`config.mk`:
```
export PLATFORM = asap7
export DESIGN_NAME = fetch_controller_flat
export DESIGN_NICKNAME = d
export VERILOG_FILES = /design/src/rtl/fetch_controller_if.sv /design/src/rtl/fetch_controller.sv /design/src/flat_wrapper.sv
export SDC_FILE = /design/constraint.sdc
export NUM_CORES = 2
export LEC_CHECK = 0
export BUFFER_PORTS_ARGS = -buffer_cell BUFx2_ASAP7_75t_R
export CAP_MARGIN = 10
export CORE_AREA = 1.2 1.2 32 32.2
export CORNER = TC
export CTS_CLUSTER_SIZE = 30
export DETAILED_ROUTE_END_ITERATION = 12
export DIE_AREA = 0 0 33.2 33.4
export GPL_TIMING_DRIVEN = 0
export PLACE_DENSITY = 0.76
export SLEW_MARGIN = 40
export SYNTH_ARGS = -nofsm -noshare
export SYNTH_HDL_FRONTEND = slang
export SYNTH_SLANG_ARGS = --single-unit
export TNS_END_PERCENT = 50
```
`constraint.sdc`:
```
# times in ps, capacitances in fF
create_clock -name clk -period 540 [get_ports clk]
set_input_delay 27 -clock clk [delete_from_list [all_inputs] [get_ports clk]]
set_output_delay 27 -clock clk [all_outputs]
set_load 1 [all_outputs]
```
`src/rtl/fetch_controller_if.sv`:
```
// fetch_controller_if: ROM, predictor, redirect and decode-side signals
// of the fetch controller; master is the controller, slave its environment.
interface fetch_controller_if #(
  parameter int ADDR_WIDTH = 32,
  parameter int DATA_WIDTH = 32
);
  logic [ADDR_WIDTH-1:0] rom_addr;
  logic                  rom_predict_taken;
  logic [ADDR_WIDTH-1:0] rom_predict_target;
  logic [DATA_WIDTH-1:0] rom_instruction_0;
  logic [DATA_WIDTH-1:0] rom_instruction_1;
  logic [1:0]            rom_valid;
  logic                  bp_taken;
  logic [ADDR_WIDTH-1:0] bp_target;
  logic                  redirect_valid;
  logic [ADDR_WIDTH-1:0] redirect_pc;
  logic [1:0]            dec_ready;
  logic [1:0]            dec_valid;
  logic [DATA_WIDTH-1:0] dec_inst_0;
  logic [DATA_WIDTH-1:0] dec_inst_1;
  logic [ADDR_WIDTH-1:0] dec_pc_0;
  logic [ADDR_WIDTH-1:0] dec_pc_1;
  logic [1:0]            dec_pred_taken;
  logic [1:0]            fetch_state;

  modport master (
    output rom_addr, rom_predict_taken, rom_predict_target,
    output dec_valid, dec_inst_0, dec_inst_1,
    output dec_pc_0, dec_pc_1, dec_pred_taken, fetch_state,
    input  rom_instruction_0, rom_instruction_1, rom_valid,
    input  bp_taken, bp_target,
    input  redirect_valid, redirect_pc,
    input  dec_ready
  );

  modport slave (
    input  rom_addr, rom_predict_taken, rom_predict_target,
    input  dec_valid, dec_inst_0, dec_inst_1,
    input  dec_pc_0, dec_pc_1, dec_pred_taken, fetch_state,
    output rom_instruction_0, rom_instruction_1, rom_valid,
    output bp_taken, bp_target,
    output redirect_valid, redirect_pc,
    output dec_ready
  );
endinterface

```
`src/rtl/fetch_controller.sv`:
```
// fetch_controller: two-wide ROM fetch into an in-order fetch buffer.
// Optional saturating perf counters when FETCH_PERF_CNT_EN is defined.
module fetch_controller #(
  parameter int ADDR_WIDTH = 32,
  parameter int DATA_WIDTH = 32,
  parameter int FB_DEPTH   = 8,
  parameter logic [ADDR_WIDTH-1:0] RESET_PC = '0
) (
  input  logic clk,
  input  logic rst,
  fetch_controller_if.master bus
`ifdef FETCH_PERF_CNT_EN
  ,
  output logic [31:0] perf_fetched,
  output logic [31:0] perf_stall_cycles,
  output logic [31:0] perf_redirects
`endif
);

  localparam int PW = $clog2(FB_DEPTH);
  localparam int CW = PW + 1;

  typedef enum logic [1:0] {
    S_FETCH = 2'd0,
    S_STALL = 2'd1,
    S_END   = 2'd2
  } state_t;

  state_t                r_state;
  state_t                w_state_n;
  logic [ADDR_WIDTH-1:0] r_pc;
  logic [ADDR_WIDTH-1:0] w_pc_n;
  logic [CW-1:0]         r_cnt;
  logic [CW-1:0]         w_cnt_n;
  logic [PW-1:0]         r_rd;
  logic [PW-1:0]         r_wr;
  logic [PW-1:0]         w_rd_n;
  logic [PW-1:0]         w_wr_n;
  logic [PW-1:0]         w_rd1;
  logic [PW-1:0]         w_wr1;

  logic [DATA_WIDTH-1:0] r_inst [FB_DEPTH];
  logic [ADDR_WIDTH-1:0] r_pcs  [FB_DEPTH];
  logic [FB_DEPTH-1:0]   r_pred;

  logic                  w_redir;
  logic                  w_room;
  logic                  w_fetch;
  logic [ADDR_WIDTH-1:0] w_tgt;
  logic                  w_enq0;
  logic                  w_enq1;
  logic                  w_v0;
  logic                  w_v1;
  logic                  w_deq0;
  logic                  w_deq1;
  logic [CW-1:0]         w_nenq;
  logic [CW-1:0]         w_ndeq;

  assign w_redir = bus.redirect_valid;
  assign w_rd1   = r_rd + PW'(1);
  assign w_wr1   = r_wr + PW'(1);

  // Room is judged on the registered count, before this cycle's dequeue.
  assign w_room  = (r_cnt <= CW'(FB_DEPTH - 2));
  assign w_fetch = (r_state == S_FETCH) && w_room && !w_redir;

  assign w_tgt = bus.bp_taken ? bus.bp_target
                              : r_pc + ADDR_WIDTH'(4);

  assign w_enq0 = w_fetch && bus.rom_valid[0];
  assign w_enq1 = w_enq0 && bus.rom_valid[1];

  assign w_v0   = (r_cnt != '0) && !w_redir;
  assign w_v1   = (r_cnt >= CW'(2)) && !w_redir;
  assign w_deq0 = w_v0 && bus.dec_ready[0];
  assign w_deq1 = w_deq0 && w_v1 && bus.dec_ready[1];

  assign w_nenq = CW'(w_enq0) + CW'(w_enq1);
  assign w_ndeq = CW'(w_deq0) + CW'(w_deq1);

  assign bus.rom_addr           = r_pc;
  assign bus.rom_predict_target = w_tgt;
  assign bus.rom_predict_taken  = w_fetch && bus.bp_taken;

  assign bus.dec_valid      = {w_v1, w_v0};
  assign bus.dec_inst_0     = r_inst[r_rd];
  assign bus.dec_inst_1     = r_inst[w_rd1];
  assign bus.dec_pc_0       = r_pcs[r_rd];
  assign bus.dec_pc_1       = r_pcs[w_rd1];
  assign bus.dec_pred_taken = {w_v1 && r_pred[w_rd1],
                               w_v0 && r_pred[r_rd]};
  assign bus.fetch_state    = r_state;

  always_comb begin
    w_state_n = r_state;
    w_pc_n    = r_pc;
    w_cnt_n   = r_cnt + w_nenq - w_ndeq;
    w_rd_n    = r_rd + PW'(w_ndeq);
    w_wr_n    = r_wr + PW'(w_nenq);
    if (w_redir) begin
      w_state_n = S_FETCH;
      w_pc_n    = bus.redirect_pc;
      w_cnt_n   = '0;
      w_rd_n    = '0;
      w_wr_n    = '0;
    end else begin
      unique case (r_state)
        S_FETCH: begin
          if (!w_room) begin
            w_state_n = S_STALL;
          end else if (!bus.rom_valid[0]) begin
            w_state_n = S_END;
          end else if (w_enq1) begin
            w_pc_n = w_tgt + ADDR_WIDTH'(4);
          end else begin
            w_pc_n = w_tgt;
          end
        end
        S_STALL: begin
          if (w_room) w_state_n = S_FETCH;
        end
        S_END: begin
          w_state_n = S_END;
        end
        default: begin
          w_state_n = S_FETCH;
        end
      endcase
    end
  end

  always_ff @(posedge clk) begin
    if (!rst) begin
      r_state <= S_FETCH;
      r_pc    <= RESET_PC;
      r_cnt   <= '0;
      r_rd    <= '0;
      r_wr    <= '0;
    end else begin
      r_state <= w_state_n;
      r_pc    <= w_pc_n;
      r_cnt   <= w_cnt_n;
      r_rd    <= w_rd_n;
      r_wr    <= w_wr_n;
    end
  end

  // Payload storage carries no reset; validity lives in r_cnt.
  always_ff @(posedge clk) begin
    if (w_enq0) begin
      r_inst[r_wr] <= bus.rom_instruction_0;
      r_pcs[r_wr]  <= r_pc;
      r_pred[r_wr] <= bus.bp_taken;
    end
    if (w_enq1) begin
      r_inst[w_wr1] <= bus.rom_instruction_1;
      r_pcs[w_wr1]  <= w_tgt;
      r_pred[w_wr1] <= 1'b0;
    end
  end

`ifdef FETCH_PERF_CNT_EN
  logic [31:0] r_pf_fetch;
  logic [31:0] r_pf_stall;
  logic [31:0] r_pf_redir;
  logic [32:0] w_pf_sum;

  assign w_pf_sum = {1'b0, r_pf_fetch} + 33'(w_nenq);

  always_ff @(posedge clk) begin
    if (!rst) begin
      r_pf_fetch <= '0;
      r_pf_stall <= '0;
      r_pf_redir <= '0;
    end else begin
      r_pf_fetch <= w_pf_sum[32] ? '1 : w_pf_sum[31:0];
      if (r_state == S_STALL && r_pf_stall != '1)
        r_pf_stall <= r_pf_stall + 32'd1;
      if (w_redir && r_pf_redir != '1)
        r_pf_redir <= r_pf_redir + 32'd1;
    end
  end

  assign perf_fetched      = r_pf_fetch;
  assign perf_stall_cycles = r_pf_stall;
  assign perf_redirects    = r_pf_redir;
`endif

endmodule

```
`src/flat_wrapper.sv`:
```
// flat-port wrapper written by rule: the top's interface ports become plain ports
module fetch_controller_flat 
#(
  parameter int ADDR_WIDTH = 32,
  parameter int DATA_WIDTH = 32,
  parameter int FB_DEPTH   = 8,
  parameter logic [ADDR_WIDTH-1:0] RESET_PC = '0
)
  (clk, rst, bus_rom_addr, bus_rom_predict_taken, bus_rom_predict_target, bus_dec_valid, bus_dec_inst_0, bus_dec_inst_1, bus_dec_pc_0, bus_dec_pc_1, bus_dec_pred_taken, bus_fetch_state, bus_rom_instruction_0, bus_rom_instruction_1, bus_rom_valid, bus_bp_taken, bus_bp_target, bus_redirect_valid, bus_redirect_pc, bus_dec_ready);
  fetch_controller_if #(.ADDR_WIDTH(ADDR_WIDTH), .DATA_WIDTH(DATA_WIDTH)) bus_i ();
  input  logic clk;
  input  logic rst;
  output wire logic [$bits(bus_i.rom_addr)-1:0] bus_rom_addr;
  output wire logic [$bits(bus_i.rom_predict_taken)-1:0] bus_rom_predict_taken;
  output wire logic [$bits(bus_i.rom_predict_target)-1:0] bus_rom_predict_target;
  output wire logic [$bits(bus_i.dec_valid)-1:0] bus_dec_valid;
  output wire logic [$bits(bus_i.dec_inst_0)-1:0] bus_dec_inst_0;
  output wire logic [$bits(bus_i.dec_inst_1)-1:0] bus_dec_inst_1;
  output wire logic [$bits(bus_i.dec_pc_0)-1:0] bus_dec_pc_0;
  output wire logic [$bits(bus_i.dec_pc_1)-1:0] bus_dec_pc_1;
  output wire logic [$bits(bus_i.dec_pred_taken)-1:0] bus_dec_pred_taken;
  output wire logic [$bits(bus_i.fetch_state)-1:0] bus_fetch_state;
  input wire logic [$bits(bus_i.rom_instruction_0)-1:0] bus_rom_instruction_0;
  input wire logic [$bits(bus_i.rom_instruction_1)-1:0] bus_rom_instruction_1;
  input wire logic [$bits(bus_i.rom_valid)-1:0] bus_rom_valid;
  input wire logic [$bits(bus_i.bp_taken)-1:0] bus_bp_taken;
  input wire logic [$bits(bus_i.bp_target)-1:0] bus_bp_target;
  input wire logic [$bits(bus_i.redirect_valid)-1:0] bus_redirect_valid;
  input wire logic [$bits(bus_i.redirect_pc)-1:0] bus_redirect_pc;
  input wire logic [$bits(bus_i.dec_ready)-1:0] bus_dec_ready;
  assign bus_rom_addr = bus_i.rom_addr;
  assign bus_rom_predict_taken = bus_i.rom_predict_taken;
  assign bus_rom_predict_target = bus_i.rom_predict_target;
  assign bus_dec_valid = bus_i.dec_valid;
  assign bus_dec_inst_0 = bus_i.dec_inst_0;
  assign bus_dec_inst_1 = bus_i.dec_inst_1;
  assign bus_dec_pc_0 = bus_i.dec_pc_0;
  assign bus_dec_pc_1 = bus_i.dec_pc_1;
  assign bus_dec_pred_taken = bus_i.dec_pred_taken;
  assign bus_fetch_state = bus_i.fetch_state;
  assign bus_i.rom_instruction_0 = bus_rom_instruction_0;
  assign bus_i.rom_instruction_1 = bus_rom_instruction_1;
  assign bus_i.rom_valid = bus_rom_valid;
  assign bus_i.bp_taken = bus_bp_taken;
  assign bus_i.bp_target = bus_bp_target;
  assign bus_i.redirect_valid = bus_redirect_valid;
  assign bus_i.redirect_pc = bus_redirect_pc;
  assign bus_i.dec_ready = bus_dec_ready;
  fetch_controller #(.ADDR_WIDTH(ADDR_WIDTH), .DATA_WIDTH(DATA_WIDTH), .FB_DEPTH(FB_DEPTH), .RESET_PC(RESET_PC)) u_core (.clk(clk), .rst(rst), .bus(bus_i));
endmodule
```
-- After elaboration in Yosys (flattened, before gate mapping)
Memories as Yosys holds them, arrays and structs flattened. A register that Yosys moved wholly into a read port is not among the register bits.
Index checks and enable logic that the tools add are counted.
- register bits after elaboration: 52
- RAM bits: 512
- output and inout bits: 199
- logic and storage cells: 83
- memories: 2
- memory list (memory ; words ; bits a word ; rd ports ; clocked after memory_dff ; wr ports ; RTL line ; text):
    u_core.r_inst ; 8 ; 32 ; 2 ; 1 ; 2 ; fetch_controller.sv:42 ; logic [DATA_WIDTH-1:0] r_inst [FB_DEPTH];
    u_core.r_pcs ; 8 ; 32 ; 2 ; 1 ; 2 ; fetch_controller.sv:43 ; logic [ADDR_WIDTH-1:0] r_pcs [FB_DEPTH];
- add/subtract/negate cells: 10
- order comparisons: 8
- equality and inequality tests: 4
- multiplexer cells: 27
- bitwise gates (word level): 3
- reduce and logical (&&, ||, !) cells: 23
- operators by type and width (kind ; count):
    32-bit 2-to-1 mux ; 6
    32-bit by 3-bit adder with 32-bit output (second input constant) ; 2
    3-bit by 4-bit less-than comparator with 1-bit output (second input constant) ; 4
    8-bit 2-to-1 mux ; 2
    1-bit logical AND ; 14
    8-bit bitwise AND ; 1
    8-bit bitwise mux ; 1
    1-bit 2-to-1 mux ; 8
    8-bit inverter ; 1
    3-bit by 1-bit adder with 3-bit output (second input constant) ; 2
    3-bit adder ; 2
    1-bit binary-select mux with 3-bit select ; 2
    1-bit demux with 3-bit select ; 2
    3-bit by 1-bit >= comparator with 1-bit output (second input constant) ; 2
    2-bit 2-to-1 mux ; 3
    3-bit 2-to-1 mux ; 2
    2-bit case mux with 3 select lines ; 1
    2-bit nonzero test ; 3
    1-bit by 1-bit adder with 2-bit output ; 2
    4-bit adder ; 1
    4-bit by 2-bit >= comparator with 1-bit output (second input constant) ; 1
    4-bit by 3-bit <= comparator with 1-bit output (second input constant) ; 1
    4-bit nonzero test ; 1
    4-bit subtractor ; 1
    other kinds (10) ; 10

-- Longest topological paths before layout
- depth after elaboration: 10
- mapped depth: 12
- depth with buffers taken out: 10

-- Worst setup path before layout
Ideal clock, no wire load.
- path kind: register to register
- start point: reg u_core.r_pc[6], in the netlist u_core.bus.rom_addr[6]
- end point: reg u_core.r_pc[27], in the netlist u_core.bus.rom_addr[27]
- arrival time: 411.2 ps
- setup slack: 108.6 ps
- cell stages (with the launch flop): 13
- path buffers: 4
- cells stage by stage: DFFHQNx1 -> BUFx6f -> OR5x1 -> BUFx6f -> OR4x1 -> BUFx6f -> NAND2x1 -> AO22x2 -> AND3x1 -> BUFx3 -> AND5x2 -> AND4x1 -> AO221x2
- longest elaborated chain between the ends: 8
- RTL lines (what ; RTL line ; text):
    start, declared ; fetch_controller.sv:31 ; logic [ADDR_WIDTH-1:0] r_pc;
    start signal, assigned ; fetch_controller.sv:141 ; r_pc <= w_pc_n;
    32-bit by 3-bit adder with 32-bit output * ; fetch_controller.sv:68 ; : r_pc + ADDR_WIDTH'(4);
    32-bit 2-to-1 mux * ; fetch_controller.sv:67 ; assign w_tgt = bus.bp_taken ? bus.bp_target
    32-bit by 3-bit adder with 32-bit output ; fetch_controller.sv:114 ; w_pc_n = w_tgt + ADDR_WIDTH'(4);
    32-bit 2-to-1 mux * ; fetch_controller.sv:113 ; end else if (w_enq1) begin
    32-bit 2-to-1 mux * ; fetch_controller.sv:111 ; end else if (!bus.rom_valid[0]) begin
    32-bit 2-to-1 mux * ; fetch_controller.sv:109 ; if (!w_room) begin
    32-bit 2-to-1 mux * ; fetch_controller.sv:107 ; unique case (r_state)
    32-bit 2-to-1 mux * ; fetch_controller.sv:100 ; if (w_redir) begin
Mark *: on every way between the ends. The rest lies on a longest branch, timed or not. The select of a mux whose other input is x is not followed.
A chain may end at the register's enable or synchronous reset.

-- Final worst setup path
- start point: reg u_core.r_pc[6], in the netlist u_core.bus.rom_addr[6]
- end point: out bus_rom_predict_target[31]
- longest elaborated chain between the ends: 2
- RTL lines (what ; RTL line ; text):
    32-bit by 3-bit adder with 32-bit output ; fetch_controller.sv:68 ;
    32-bit 2-to-1 mux ; fetch_controller.sv:67 ;
    end, declared ; flat_wrapper.sv:15 ; output wire logic [$bits(bus_i.rom_predict_target)-1:0] bus_rom_predict_target;
No other way between the ends.

==> flow_summary_export.csv <==
group,metric,value,unit
route,drt_pass1_iterations,4,
setup_path,worst-r2r-setup-slack,14,ps
route,wl_m3,9.55,mm
timing,rsz0062_at_grt,"no",
timing,fin_tns_setup,0,ps
floorplanning,initial_utilization,54.8,%
route,drt_iter0_drc,1456,
yosys,synthTopCellsByArea,"DFFHQNx1 32%, OA211x2 14%, NAND2x1 9.1%",
setup_path,critPathArrivalTime,512,ps
setup_path,r2r_start,"u_core.r_cnt[0]",
setup_path,crit_path_max_incr_delay,55,ps
timing,setup_violations,0,
setup_path,crit_slowest_cell,"DFFHQNx1",
setup_path,rr_worst_depth,13,
floorplanning,rows,114,
worst_hold_path,hold_path.class,"primary input to register",
yosys,netlist_area,518,um2
placement,portBuffers,300,
worst_hold_path,hold_path_startpoint,"bus_rom_instruction_0[1]",
global_routing,grt_max_degree,24,
yosys,ys_warn_count,1,
route,drt-total-wl,20.3,mm
placement,gp_congestion,0.665,
layout,stdcell_count,5296,
layout,diodes,0,
cts,cts_made_buffers,34,
setup_path,cp.depth,10,
worst_hold_path,hold_path_depth,4,
power_and_ir_drop,power.switching,0.00101,W
timing,final_max_slew_viol_count,0,
floorplanning,die_w,33.2,um
setup_path,crit_path_cell_trace,"BUFx6f > OR5x1 > BUFx6f > OR3x2 > OR3x1 > OR2x2 > XNOR2x2 > OA21x2 > INVx2 > BUFx2",
timing,worst_pin_slew,188,ps
cts,clkSinkCount,564,
status,status,"finished, final reports clean",
power_and_ir_drop,max-vdd-ir-drop,2.53,mV
layout,layout_common_cells,"1058 x BUFx2, 642 x OA211x2, 564 x DFFHQNx1",
cts,cts_tree,"done",
global_routing,grt_pass1_vias,41823,
timing,clock.fmax,1.86,GHz
timing,finalCriticalPeriod,539,ps
cts,cts_buffer_depth,3,
cts,path_clk_slew,19,ps
yosys,yosysTopAreaCell,"DFFHQNx1",
route,drt-m2-wl,5.56,mm
layout,syn2layout_area_growth,12.8,%
setup_path,cp_top_family,"simple AND/OR/NAND/NOR gates",
global_routing,grt_pass1_wl,27.3,mm
timing,period_share,99.8,%
setup_path,worst-path-buf-inv,4,
layout,drive_gt1_share,44.4,%
floorplanning,dieHeight,33.4,um
global_routing,grtUsageTotal,20.8,%
flow_run,max-cap-violations,0,
route,drt.antenna.violating_nets,0,
yosys,ys_seq_area_share,31.7,%
layout,nets,5124,
power_and_ir_drop,clkPwrFrac,29.9,%
floorplanning,io_pins,335,
timing,finalClockSkew,12.1,ps
route,drc_errors,0,
layout,final_common_cell,"BUFx2",
timing,final_hold_viol_count,0,
layout,n_fill_cell,5286,
route,avgViaCountPerCell,9.42,
floorplanning,core,946,um2
timing,max-slew-margin-rel,41.4,%
setup_path,crit_type,"register to primary output",
cts,h-tree-depth,2,
power_and_ir_drop,p_leak,584,nW
setup_path,crit_path_end_kind,"primary output",
power_and_ir_drop,seqPwrFrac,44.0,%
cts,cts_root_buf,"BUFx8",
route,dr_total_vias,49888,
yosys,yosys.area.top_type_share,31.7,%
power_and_ir_drop,netSwitchingFraction,28.4,%
power_and_ir_drop,power_frac_comb,26.1,%
floorplanning,dieArea,0.00111,mm2
yosys,ys_types,47,
setup_path,r2r_end,"u_core.r_inst[2][30]",
yosys,synthCells,4364,
layout,final_core_util,61.8,%
yosys,synthFlopType,"DFFHQNx1",
setup_path,endpoint,"bus_rom_predict_target[31]",
yosys,synth_fp_nets,4502,
power_and_ir_drop,internal-power,0.00254,W
global_routing,overflow,0,
placement,hpwlAfterDp,14.5,mm
yosys,ys_seq_elements,564,
route,wl_per_cell,3.83,um
setup_path,startpoint,"u_core.bus.rom_addr[6]",
setup_path,worst_path_most_repeated_cell,"BUFx6f",
route,m4_length,3.73,mm
yosys,async_flop_share,0,%
setup_path,critPathLaunchType,"register",
layout,multi_input_area,298,um2
power_and_ir_drop,p_per_area,6060,mW/mm2
placement,placed_cells,4950,
cts,post-cts-setup-buffers,0,
setup_path,cp.required,513,ps
layout,register_area,164,um2
setup_path,cp_max_fo,10,
yosys,syn_avg_cell_area,0.119,um2
cts,clk_latency,100,ps
-- final cells by class --
type	count	share of cell area (%)
multi-input combinational	2876	51.0
tap	286	1.43
buffer	487	6.21
sequential	564	28.1
inverter	437	3.29
clock buffer	54	2.48
clock inverter	6	0.145
timing repair buffer	586	7.31
-- power groups by stage --
stage,clock (W),sequential [W],combinational (W)
2_1_floorplan,0,0.00159,0.000649
3_3_place_gp,0,0.00160,0.000844
3_5_place_dp,0,0.00160,0.000851
4_1_cts,0.00104,0.00156,0.000910
5_1_grt,0.00107,0.00157,0.000955
6_report,0.00106,0.00156,0.000925
-- routing by layer --
metal	GRT usage [%]	vias up	part of all wire, %
M1	-	16613	-
M5	8.57	36	7.0
M7	0.0150	-	0.025
M2	42.2	26150	27
M4	8.09	1103	18
M3	42.8	5982	47
M6	0	4	0.21
-- metrics by stage --
stage	worst slack, ps	hold slack [ps]	instance area [um2]	total power (W)
after floorplan	109	38.8	518	0.00224
after global placement	25.7	51.3	548	0.00244
after detailed placement	20.2	51.5	548	0.00245
after CTS	0.677	0.0426	584	0.00351
after global routing	1.13	0.0332	585	0.00359
final	1.19	1.29	585	0.00354
-- logic make-up (layout without fill, tap and decap cells) --
group | after synthesis | after routing | synth area share, %
compound gates | 1766 | 1766 | 37.9
simple gates | 1077 | 1077 | 18.6
buf+inv | 924 | 1570 | 10.7
flops | 564 | 564 | 31.7
xor+xnor | 31 | 31 | 0.971
fa+ha+maj | 2 | 2 | 0.0788
-- sequential cells by signal, summed over array words and instances (netlist names) --
register                count
u_core.r_wr                 3
u_core.bus.fetch_state      2
u_core.r_pcs              256
u_core.r_cnt                4
u_core.r_rd                 3
u_core.r_inst             256
u_core.bus.rom_addr        32
u_core.r_pred               8
-- tightest hold or removal path: stages --
cell and delay [ps]:
BUFx2 15, BUFx2 27, AO32x1 25, AO21x1 18
-- cells in the mapped netlist (8+ instances only) --
library cell  count
NOR2x1           83
OAI21x1          45
AND4x1           15
BUFx6f            8
OR2x2           137
OR4x1            11
AO22x1           40
DFFHQNx1        564
OA211x2         642
AO21x1          478
NAND2x1         537
BUFx2           468
BUFx3             9
AO221x1          37
OR3x1           142
XNOR2x2          21
AND3x1           38
AO32x1          138
AND2x2           87
OA21x2          149
OAI22x1          22
INVx1           432
AOI21x1         147
AOI211x1         25
-- worst min-delay path by stage --
stage / endpoint
final: u_core.r_inst[4][1]
after global routing: u_core.bus.rom_addr[25]
after CTS: u_core.r_inst[6][5]
after detailed placement: u_core.r_inst[3][6]
after global placement: u_core.r_inst[3][0]
after floorplan: u_core.r_inst[2][29]
-- timing repair --
| item | 4_1_cts | 5_1_grt |
|---|---|---|
| hold endpoints to repair | 290 | 9 |
| cloned | 0 | 0 |
| setup endpoints to repair | 3 | 9 |
| hold buffers | 279 | 7 |
| gates resized for setup | 3 | 2 |
| pin swaps | 0 | 1 |
(Power assumes the default switching activity.)
